$ cat src/rtl/lsu_pkg.sv
// Shared types and constants for the load/store sequencer.
package lsu_pkg;

   localparam int unsigned DATA_W = 32;

   typedef enum logic [1:0] {
      StIdle,
      StReq,
      StResp,
      StDone
   } lsu_state_t;

   localparam logic [2:0] F3_LB  = 3'd0;
   localparam logic [2:0] F3_LH  = 3'd1;
   localparam logic [2:0] F3_LW  = 3'd2;
   localparam logic [2:0] F3_LBU = 3'd4;
   localparam logic [2:0] F3_LHU = 3'd5;
   localparam logic [2:0] F3_SB  = 3'd0;
   localparam logic [2:0] F3_SH  = 3'd1;
   localparam logic [2:0] F3_SW  = 3'd2;

   localparam logic [3:0] BE_BYTE = 4'b0001;
   localparam logic [3:0] BE_HALF = 4'b0011;
   localparam logic [3:0] BE_WORD = 4'b1111;

endpackage

$ cat src/rtl/lsu_align.sv
// Combinational lane logic: byte enables, store-data replication, load extract/extend.
module lsu_align
   import lsu_pkg::*;
(
   input  logic [2:0]        i_funct3,
   input  logic [1:0]        i_addr_lo,
   input  logic [DATA_W-1:0] i_wdata,
   input  logic [DATA_W-1:0] i_bus_rdata,
   output logic [3:0]        o_be,
   output logic [DATA_W-1:0] o_wdata,
   output logic [DATA_W-1:0] o_rdata
);

   logic [DATA_W-1:0] w_shift;

   assign w_shift = i_bus_rdata >> {i_addr_lo, 3'b000};

   // Access size lives in funct3[1:0] for both loads and stores.
   always_comb begin
      o_be    = BE_WORD;
      o_wdata = i_wdata;
      case (i_funct3[1:0])
         F3_SB[1:0]: begin
            o_be    = BE_BYTE << i_addr_lo;
            o_wdata = {4{i_wdata[7:0]}};
         end
         F3_SH[1:0]: begin
            o_be    = BE_HALF << i_addr_lo;
            o_wdata = {2{i_wdata[15:0]}};
         end
         default: begin
            o_be    = BE_WORD;
            o_wdata = i_wdata;
         end
      endcase
   end

   always_comb begin
      o_rdata = i_bus_rdata;
      case (i_funct3)
         F3_LB:   o_rdata = {{24{w_shift[7]}}, w_shift[7:0]};
         F3_LBU:  o_rdata = {24'd0, w_shift[7:0]};
         F3_LH:   o_rdata = {{16{w_shift[15]}}, w_shift[15:0]};
         F3_LHU:  o_rdata = {16'd0, w_shift[15:0]};
         default: o_rdata = i_bus_rdata;
      endcase
   end

endmodule

$ cat src/rtl/lsu_ctrl.sv
// Load/store sequencer between execute and a handshaked data bus.
// Optional watchdog on gnt/rvalid waits enabled by LSU_TIMEOUT_EN.
module lsu_ctrl
   import lsu_pkg::*;
#(
   parameter int unsigned ADDR_W      = 32,
   parameter int unsigned DATA_W      = 32,
   parameter int unsigned TIMEOUT_CYC = 255
) (
   input  logic              i_clk,
   input  logic              i_rst,
   input  logic              i_start,
   input  logic              i_is_store,
   input  logic [2:0]        i_funct3,
   input  logic [ADDR_W-1:0] i_addr,
   input  logic [DATA_W-1:0] i_wdata,
   output logic              o_stall,
   output logic              o_done,
   output logic [DATA_W-1:0] o_rdata,
   output logic              o_err,
   output logic              o_bus_req,
   output logic              o_bus_we,
   output logic [ADDR_W-1:0] o_bus_addr,
   output logic [3:0]        o_bus_be,
   output logic [DATA_W-1:0] o_bus_wdata,
   input  logic              i_bus_gnt,
   input  logic              i_bus_rvalid,
   input  logic [DATA_W-1:0] i_bus_rdata
);

   lsu_state_t        r_state;
   lsu_state_t        w_state_nxt;
   logic              r_is_store;
   logic [2:0]        r_funct3;
   logic [ADDR_W-1:0] r_addr;
   logic [DATA_W-1:0] r_wdata;
   logic [DATA_W-1:0] r_rdata;
   logic              r_err;

   logic              w_accept;
   logic              w_illegal;
   logic              w_misal;
   logic              w_bad;
   logic              w_timeout;
   logic              w_wd_expired;
   logic              w_in_req;
   logic              w_load_done;
   logic [3:0]        w_be;
   logic [DATA_W-1:0] w_bwdata;
   logic [DATA_W-1:0] w_ext;

   lsu_align u_align (
      .i_funct3    (r_funct3),
      .i_addr_lo   (r_addr[1:0]),
      .i_wdata     (r_wdata),
      .i_bus_rdata (i_bus_rdata),
      .o_be        (w_be),
      .o_wdata     (w_bwdata),
      .o_rdata     (w_ext)
   );

   always_comb begin
      w_illegal = i_is_store ? (i_funct3 > 3'd2)
                             : (i_funct3 == 3'd3 || i_funct3[2:1] == 2'b11);
      w_misal   = (i_funct3[1:0] == 2'b01 && i_addr[0]) ||
                  (i_funct3[1:0] == 2'b10 && i_addr[1:0] != 2'b00);
      w_bad     = w_illegal || w_misal;
   end

   assign w_accept = (r_state == StIdle) && i_start;

`ifdef LSU_TIMEOUT_EN
   localparam int unsigned CntW = ($clog2(TIMEOUT_CYC + 1) > 8) ? $clog2(TIMEOUT_CYC + 1) : 8;

   logic [CntW-1:0] r_wdog;

   assign w_wd_expired = (r_wdog == CntW'(TIMEOUT_CYC - 1));

   // Counter restarts on every entry into a waiting state.
   always_ff @(posedge i_clk or posedge i_rst) begin
      if (i_rst) begin
         r_wdog <= '0;
      end else if (w_accept || (r_state == StReq && i_bus_gnt)) begin
         r_wdog <= '0;
      end else if (r_state == StReq || r_state == StResp) begin
         r_wdog <= r_wdog + CntW'(1);
      end
   end
`else
   assign w_wd_expired = 1'b0;
`endif

   always_comb begin
      w_state_nxt = r_state;
      w_timeout   = 1'b0;
      unique case (r_state)
         StIdle: begin
            if (i_start) w_state_nxt = w_bad ? StDone : StReq;
         end
         StReq: begin
            if (i_bus_gnt) begin
               w_state_nxt = r_is_store ? StDone : StResp;
            end else if (w_wd_expired) begin
               w_state_nxt = StDone;
               w_timeout   = 1'b1;
            end
         end
         StResp: begin
            if (i_bus_rvalid) begin
               w_state_nxt = StDone;
            end else if (w_wd_expired) begin
               w_state_nxt = StDone;
               w_timeout   = 1'b1;
            end
         end
         StDone:  w_state_nxt = StIdle;
         default: w_state_nxt = StIdle;
      endcase
   end

   assign w_load_done = (r_state == StResp) && i_bus_rvalid;

   always_ff @(posedge i_clk or posedge i_rst) begin
      if (i_rst) begin
         r_state    <= StIdle;
         r_is_store <= 1'b0;
         r_funct3   <= '0;
         r_addr     <= '0;
         r_wdata    <= '0;
         r_rdata    <= '0;
         r_err      <= 1'b0;
      end else begin
         r_state <= w_state_nxt;
         if (w_accept) begin
            r_is_store <= i_is_store;
            r_funct3   <= i_funct3;
            r_addr     <= i_addr;
            r_wdata    <= i_wdata;
            r_err      <= w_bad;
         end else if (w_timeout) begin
            r_err <= 1'b1;
         end
         if (w_load_done) r_rdata <= w_ext;
      end
   end

   // Bus fields come straight from the op registers, so they hold until gnt.
   assign w_in_req    = (r_state == StReq);
   assign o_bus_req   = w_in_req;
   assign o_bus_we    = w_in_req & r_is_store;
   assign o_bus_addr  = w_in_req ? {r_addr[ADDR_W-1:2], 2'b00} : '0;
   assign o_bus_be    = w_in_req ? w_be : 4'b0000;
   assign o_bus_wdata = w_in_req ? w_bwdata : '0;

   assign o_done  = (r_state == StDone);
   assign o_err   = o_done & r_err;
   assign o_rdata = r_rdata;
   assign o_stall = w_accept || (r_state == StReq) || (r_state == StResp);

endmodule
$ cat config.mk
export PLATFORM = asap7
export DESIGN_NAME = lsu_ctrl
export DESIGN_NICKNAME = d
export VERILOG_FILES = /design/src/rtl/lsu_pkg.sv /design/src/rtl/lsu_align.sv /design/src/rtl/lsu_ctrl.sv
export SDC_FILE = /design/constraint.sdc
export NUM_CORES = 1
export LEC_CHECK = 0
export BUFFER_PORTS_ARGS = -buffer_cell BUFx4_ASAP7_75t_R
export CAP_MARGIN = 5
export CORE_MARGIN = 2
export CORE_UTILIZATION = 54
export CORNER = TC
export CTS_CLUSTER_SIZE = 16
export DETAILED_ROUTE_END_ITERATION = 10
export GPL_TIMING_DRIVEN = 0
export PLACE_DENSITY_LB_ADDON = 0.08
export REMOVE_ABC_BUFFERS = 1
export SYNTH_ARGS = -nofsm -noshare
export SYNTH_HDL_FRONTEND = slang
export SYNTH_HIERARCHICAL = 1
export SYNTH_MINIMUM_KEEP_SIZE = 0
export SYNTH_SLANG_ARGS = --single-unit
$ cat constraint.sdc
# times in ps, capacitances in fF
create_clock -name i_clk -period 600 [get_ports i_clk]
set_input_delay 60 -clock i_clk [delete_from_list [all_inputs] [get_ports i_clk]]
set_output_delay 60 -clock i_clk [all_outputs]
set_load 1 [all_outputs]
==> results summary, run 1 <==
VDD sags by at most ~3.0 mV. The reported leakage power came out at between 90 and 100 nW. The reported net switching power came out at slightly above 500 uW. The total cell area at the placement stage is 118 um^2.

The number of H-tree levels came out at 3. The sequential fraction of design power is between 30% and 40%. After detailed routing, the M3 layer carries 1.05 mm of wire. The clock sink count came out at around 100. The number of global-route vias before repair came out at around 7,000.

The routed design has 2.38 mm of wire. The critical path class is flop to primary output. The area enclosed by the die boundary came out at ~300 um^2. The combinational power share came out at 61.3%. In this run the critical register-to-register path is launched from r_funct3[0]$_DFFE_PP0P_. The portion of total power attributed to the clock network is approximately 8%. The hold-fix buffer count after cts is 0. After the last flow step, the layout net total stands at roughly 1,100.

During I/O placement, the number of pins put on the boundary was 210. The max-capacitance violation count is 0. The kind of start point of the critical path is a flop. The hold violation total from the final report is 0. Dividing the synthesized area by the synthesized cell count gives 0.132 um^2. The setup violation total in the final timing report came out at 0. The synthesis-to-finish area growth came out at 28.4%. Walking the worst path, the cells encountered are INVx3, NAND2x2, NOR2x1, BUFx4. Once detail routing completed, the nets flagged for antenna violations numbered 0. The most critical setup path has its startpoint at r_state[0]$_DFFE_PP0P_. The tightest min-delay check is of the primary input to asynchronous set/reset pin type.

The required time at the endpoint of the critical path came out at about 540 ps. The master of the slowest instance on the critical path is NAND2x2_ASAP7_75t_R. The overflow left after global routing came out at 0. The effective utilization at floorplan is 55.2%. The post-placement cell count came out at between 1,000 and 1,500. The cell area after layout came out at around 120 um^2. The unique cell type count in the Yosys netlist came out at 30. The die width is around 17 um.

The worst clock skew on the final layout is slightly below 4 ps. The number of DRC markers in iteration 0 is 150. Setup repair after global routing left no endpoint under its margin. The first-pass GRT wire length is between 3 and 4 mm. The number of vias per cell came out at 6.88.

The max-slew violation count is 0. The sort of element at the end of the critical path is a primary output. The number of buffers on the longest clock path is 2. The filler cell count is between 900 and 1,000. The top cell types in the final layout, fill and taps aside, are BUFx4_ASAP7_75t_R (216), OA21x2_ASAP7_75t_R (126), DFFASRHQNx1_ASAP7_75t_R (103), TIEHIx1_ASAP7_75t_R (103), INVx1_ASAP7_75t_R (78). The sum of routed wire segments on M2 came out at ~820 um. After technology mapping, the gate count stands at 709. The cell row count is between 40 and 50. The combined buffer and inverter count along the critical path came out at 2. The routed design could run at a clock period as short as around 530 ps. The clock transition at the registers of the reported paths came out at between 20 and 30 ps. For this run, design rule violations remaining after detail routing come to 0.

In this run the post-CTS setup repair buffer count came out at 0. The routed layout has approximately 7,400 vias. The largest net degree at the start of global routing is 70. After legalization and detailed placement, the total HPWL measured 1.79 mm. The worst pin sits at a relative slew slack of about 24%.

Power spread over the standard cell area amounts to 11,600 mW/mm^2. At the pin with the least slew margin, the transition time is 242 ps. The register-to-register setup slack is between 100 and 150 ps. The largest fanout of any net on the critical path is between 60 and 70. The power consumption came out at 1.39 mW. Leaving out fill and tap cells, the most frequent cell in the layout is BUFx4_ASAP7_75t_R.

The flop and latch count out of synthesis came out at slightly above 100. The flow ran to the end, and the final reports show no timing, DRC or antenna violations. After detailed routing, the average wire length per cell comes to approximately 2.2 um. The clock latency on the worst-skew pair is 66 ps. The M4 wire length is between 300 and 400 um. The number of iterations in the first detailed-routing pass is 4. The fraction of final layout cells with drive strength greater than 1 came out at between 40 and 50%. The final clock period utilization by the worst path is slightly below 90%. The final standard cell utilization of the core came out at a little under three quarters.

The internal power came out at around 880 uW. The global-route total usage across every layer came out at a little under a tenth. The CTS buffer count is 9. TritonCTS built the clock tree. On the worst path, the slowest cell contributes a delay of roughly 130 ps.

The routability congestion estimate came out at slightly below 0.6. The total negative setup slack is 0 ps. Static timing analysis puts the maximum clock frequency at roughly 1900 MHz.

The number of warnings printed during yosys synthesis came out at 33. The data arrival time of the worst path came out at 465 ps. The count of antenna diodes in the layout came out at 0.

The finished layout holds around 1,100 standard cells, fillers aside. The switching share of total power came out at 36.6%. The height of the chip came out at 17.2 um.

In this run the standard cell core region covers 169 um^2. The combined area of all synthesized cells is around 94 um^2. After synthesis, flip-flops and latches occupy a little over two fifths of the total area. The count of buffers from port buffering is between 200 and 250. Among cell families on the critical path, the largest total delay comes from simple AND/OR/NAND/NOR gates. The count of cells resized by post-cts repair is 0. The root buffer cell is BUFx4_ASAP7_75t_R.
-- path summary, 6_finish.rpt --
kind / endpoint / cells past startpoint
setup / recovery: o_bus_addr[12] / 4
hold / removal: r_addr[27]$_DFFE_PP0P_ / 2
setup reg to reg: o_rdata[20]$_DFFE_PP0P_ / 8
hold reg to reg: r_err$_DFFE_PP0P_ / 1
max in group asynchronous: r_wdata[25]$_DFFE_PP0P_ / 3
min in group i_clk: r_wdata[17]$_DFFE_PP0P_ / 2
-- registers in the layout (all words and copies together), names as in the netlist --
name and cells:
o_rdata 32, r_addr 32, r_err 1, r_funct3 3
r_is_store 1, r_state 2, r_wdata 32
-- stage by stage --
stage / hold WS, ps / worst slack (ps)
2_1_floorplan: 55.2 / -71.9
4_1_cts: 12.4 / 69.6
5_1_grt: 9.82 / 53.5
3_5_place_dp: 57.6 / 134
6_report: 12.6 / 74.8
3_3_place_gp: 57.3 / -211
-- area by class of cell --
| type | count | area (um^2) | area share (%) |
|---|---|---|---|
| multi-input cells | 454 | 43.9 | 36.6 |
| flip-flops and latches | 103 | 39.0 | 32.5 |
| repair buffers | 219 | 24.3 | 20.3 |
| tie cells | 105 | 4.59 | 3.82 |
| inverters | 83 | 3.75 | 3.12 |
| well taps | 96 | 2.80 | 2.33 |
| clock buffers | 12 | 1.47 | 1.23 |
| clock inverters | 2 | 0.175 | 0.146 |
-- synthesized netlist by cell type --
master,count,area (um^2)
AND2x2_ASAP7_75t_R,34,2.97
AND3x1_ASAP7_75t_R,48,4.20
AO211x2_ASAP7_75t_R,1,0.233
AO21x1_ASAP7_75t_R,49,4.29
AO21x2_ASAP7_75t_R,11,1.12
AO221x1_ASAP7_75t_R,2,0.292
AO22x1_ASAP7_75t_R,1,0.131
AOI21x1_ASAP7_75t_R,10,1.17
BUFx12f_ASAP7_75t_R,7,1.84
BUFx2_ASAP7_75t_R,40,2.92
BUFx3_ASAP7_75t_R,15,1.31
BUFx4f_ASAP7_75t_R,1,0.117
BUFx6f_ASAP7_75t_R,4,0.583
DFFASRHQNx1_ASAP7_75t_R,103,39.0
INVx1_ASAP7_75t_R,80,3.50
INVx2_ASAP7_75t_R,1,0.0583
INVx3_ASAP7_75t_R,2,0.146
NAND2x1_ASAP7_75t_R,77,6.74
NAND2x2_ASAP7_75t_R,1,0.146
NAND3x2_ASAP7_75t_R,1,0.292
NOR2x1_ASAP7_75t_R,40,3.50
OA211x2_ASAP7_75t_R,1,0.117
OA21x2_ASAP7_75t_R,126,12.9
OA22x2_ASAP7_75t_R,14,2.04
OAI21x1_ASAP7_75t_R,1,0.117
OR2x2_ASAP7_75t_R,2,0.175
OR3x1_ASAP7_75t_R,2,0.175
OR4x1_ASAP7_75t_R,33,3.37
TIEHIx1_ASAP7_75t_R,1,0.0437
TIELOx1_ASAP7_75t_R,1,0.0437
-- worst register-to-register path, stage delays in order (launching register included) --
cell and delay [ps]:
DFFASRHQNx1_ASAP7_75t_R 69, INVx1_ASAP7_75t_R 100, INVx1_ASAP7_75t_R 90, AND3x1_ASAP7_75t_R 33
OA211x2_ASAP7_75t_R 37, AO21x2_ASAP7_75t_R 48, AO21x2_ASAP7_75t_R 35, OR4x1_ASAP7_75t_R 37
OA21x2_ASAP7_75t_R 20
-- power groups by stage --
stage	clock network, mW	registers [mW]	logic [mW]
2_1_floorplan	0	0.441	0.586
3_3_place_gp	0	0.452	0.810
3_5_place_dp	0	0.432	0.854
4_1_cts	0.114	0.426	0.858
5_1_grt	0.120	0.431	0.894
6_report	0.113	0.426	0.855
-- routing by layer --
metal | part of all wire [%] | up-vias | global-route usage (%)
M3 | 44 | 558 | 17.5
M2 | 35 | 3925 | 19.6
M7 | 0 | - | 0
M4 | 14 | 143 | 5.41
M5 | 7.6 | 2 | 4.87
M1 | - | 2756 | -
M6 | 0 | 0 | 0
-- cells by family after synthesis --
logic type	Yosys count	share of synthesized area [%]
AO/OA/AOI/OAI	216	23.9
buffers and inverters	150	11.2
AND/OR/NAND/NOR	238	23.1
flip-flops	103	41.7
other	2	0.0935
(Power assumes the default switching activity.)
==> run 2: changes to the inputs <==
--- a/config.mk
+++ b/config.mk
@@ -7,8 +7,10 @@
 export LEC_CHECK = 0
 export BUFFER_PORTS_ARGS = -buffer_cell BUFx4_ASAP7_75t_R
 export CAP_MARGIN = 5
+export CELL_PAD_IN_SITES_DETAIL_PLACEMENT = 1
+export CELL_PAD_IN_SITES_GLOBAL_PLACEMENT = 2
 export CORE_MARGIN = 2
-export CORE_UTILIZATION = 54
+export CORE_UTILIZATION = 36
 export CORNER = TC
 export CTS_CLUSTER_SIZE = 16
 export DETAILED_ROUTE_END_ITERATION = 10
==> results summary, run 2 (same netlist as run 1, synthesis figures left out) <==
The count of nets after finishing came out at 1,081 (+0.093%). The remaining max-slew budget at the tightest pin is 22.6% (-1.7 points). The overflow left after global routing is 0 (unchanged). The number of top-level design ports came to 210 (unchanged). The clock sink count came out at 103 (unchanged).

The most common cell after layout, fill and taps aside is BUFx4_ASAP7_75t_R. The synthesis-to-finish area growth is 29.7%. The run finished with clean final reports. Setup repair after global routing left no endpoint under its margin.

The number of H-tree levels came to 3 (unchanged). The highest attainable clock frequency came out at 1810 MHz (-4.7%). The core region area came out at 255 um^2 (+51%). The number of buffers on the longest clock path was 2 (unchanged). The M4 wire length came out at 321 um (-0.62%). The count of buffers from port buffering is 207 (unchanged). The number of DRC markers in iteration 0 came out at 128 (-15%). In the layout the commonest cells are BUFx4_ASAP7_75t_R (216), OA21x2_ASAP7_75t_R (126), DFFASRHQNx1_ASAP7_75t_R (103), TIEHIx1_ASAP7_75t_R (103), INVx1_ASAP7_75t_R (78). The setup violation total in the final timing report was 0 (unchanged). The max-slew violation count came out at 0 (unchanged). The count of cells resized by post-cts repair is 0 (unchanged).

The height of the chip came out at 20.1 um (+17%). The number of global-route vias before repair came out at 7,327 (+4.6%). The number of remaining DRC errors is 0 (unchanged).

The CTS buffer count was 9 (unchanged). The routed length per instance was 2.45 um (+11%). The first-pass GRT wire length was 4.10 mm (+11%). The die width is 20.1 um (+17%). The clock latency on the worst-skew pair came to 68 ps (+2 ps). The largest net degree at the start of global routing was 70 (unchanged). The worst hold-check slack came to 13.5 ps (+0.894 ps). The required time at the endpoint of the critical path came to 540 ps (about the same).

The power consumption came out at 1.41 mW (+1.0%). The hold-fix buffer count after cts came out at 0 (unchanged). The sort of element at the end of the critical path is a primary output. The largest fanout of any net on the critical path is 69 (unchanged). TritonCTS built the clock tree. The clock transition at the registers of the reported paths was 33 ps (+5 ps). The worst setup path is launched from a flop. The cell area power density is 11,600 mW/mm^2 (about the same). The reported leakage power is 97.0 nW (+0.71%). The worst clock skew on the final layout is 4.98 ps (+1.10 ps).

The post-detailed-route count of antenna-violating nets came out at 0 (unchanged). The total vias in the final route came out at 7,375 (-0.12%). The sum of routed wire segments on M2 came out at 1.00 mm (+22%). The count of antenna diodes in the layout was 0 (unchanged). The final clock period utilization by the worst path was 91.9% (+4.3 points). The number of iterations in the first detailed-routing pass came out at 2 (-2).

The HPWL reported at the end of detailed placement is 2.02 mm (+13%). The global-route total usage across every layer is 7.87% (-1.7 points). The class of the most critical hold timing path is primary input to asynchronous set/reset pin. The count of buffers added by post-CTS timing repair for setup is 0 (unchanged). The routability congestion estimate came out at 0.535 (-9.8%).

The worst supply voltage drop on vdd is 4.10 mV (+38%). The area enclosed by the die boundary came to 405 um^2 (+37%). The overall routed net length came out at 2.70 mm (+13%). The time the worst path needs with I/O delays and setup came out at 551 ps (+26.0 ps). The effective utilization at floorplan is 36.6% (-19 points).

The actual transition at the worst max-transition pin is 248 ps (+5.43 ps). The critical path class is flop to primary output. The number of vias per cell is 6.71 (-2.4%). The M3 routed wirelength is 1.21 mm (+15%).

The data arrival time of the worst path came out at 491 ps (+26 ps). The cell row count is 59 (+23%). The worst reg-to-reg path cell count is 8 (unchanged). The max-capacitance violation count came out at 0 (unchanged). The fraction of final layout cells with drive strength greater than 1 was 44.0% (+0.17 points).

The root buffer cell chosen for the clock tree is BUFx4_ASAP7_75t_R. The hold violation total from the final report came out at 0 (unchanged).
run 2: area by class of cell:
class	instances	area (um^2)
inverters	83	3.75
clock inverters	5	0.671
flip-flops and latches	103	39.0
tie cells	105	4.59
well taps	118	3.44
repair buffers	220	24.6
fillers	1756	134
clock buffers	11	1.30
multi-input cells	454	43.9
run 2: power breakdown:
part / total (mW) / switching [mW] / internal, mW / leakage [nW]
Combinational: 0.864 / 0.382 / 0.482 / 75.4
Clock: 0.119 / 0.0745 / 0.0446 / 2.17
Sequential: 0.424 / 0.0676 / 0.357 / 19.5
Total: 1.41 / 0.524 / 0.884 / 97.0
run 2: path summary, 6_finish.rpt:
check | end | slack, ps | start
hold reg to reg | r_err$_DFFE_PP0P_ | 55 | r_err$_DFFE_PP0P_
setup / recovery | o_bus_addr[28] | 49 | r_state[0]$_DFFE_PP0P_
max in group asynchronous | r_addr[23]$_DFFE_PP0P_ | 483 | i_rst
setup reg to reg | o_rdata[18]$_DFFE_PP0P_ | 117 | r_funct3[0]$_DFFE_PP0P_
min in group i_clk | r_addr[31]$_DFFE_PP0P_ | 14 | i_addr[31]
hold / removal | r_addr[29]$_DFFE_PP0P_ | 14 | i_rst
run 2: critical path: stages, from the launching register on:
cell,delay [ps]
DFFASRHQNx1_ASAP7_75t_R,106
INVx3_ASAP7_75t_R,85
NAND2x2_ASAP7_75t_R,134
NOR2x1_ASAP7_75t_R,32
BUFx4_ASAP7_75t_R,36
run 2: through the flow:
step | setup slack, ps | utilization (%) | setup TNS [ps] | cell area [um^2] | cells
after floorplan | -71.9 | - | -4851 | 91.3 | 745
after global placement | -244 | 45.3 | -17317 | 116 | 1070
after detailed placement | 118 | 46.7 | 0 | 119 | 1083
after CTS | 54.0 | 47.5 | 0 | 121 | 1099
after global routing | 24.9 | 47.5 | 0 | 121 | 1099
final | 48.8 | 47.5 | 0 | 121 | 1099
run 2: layer usage:
metal / vias up / track usage [%] / share of wire (%)
M1: 2761 / - / -
M2: 4078 / 16.1 / 37
M3: 407 / 14.8 / 45
M4: 129 / 4.69 / 12
M5: 0 / 3.23 / 6.0
M6: 0 / 0 / 0
M7: - / 0 / 0
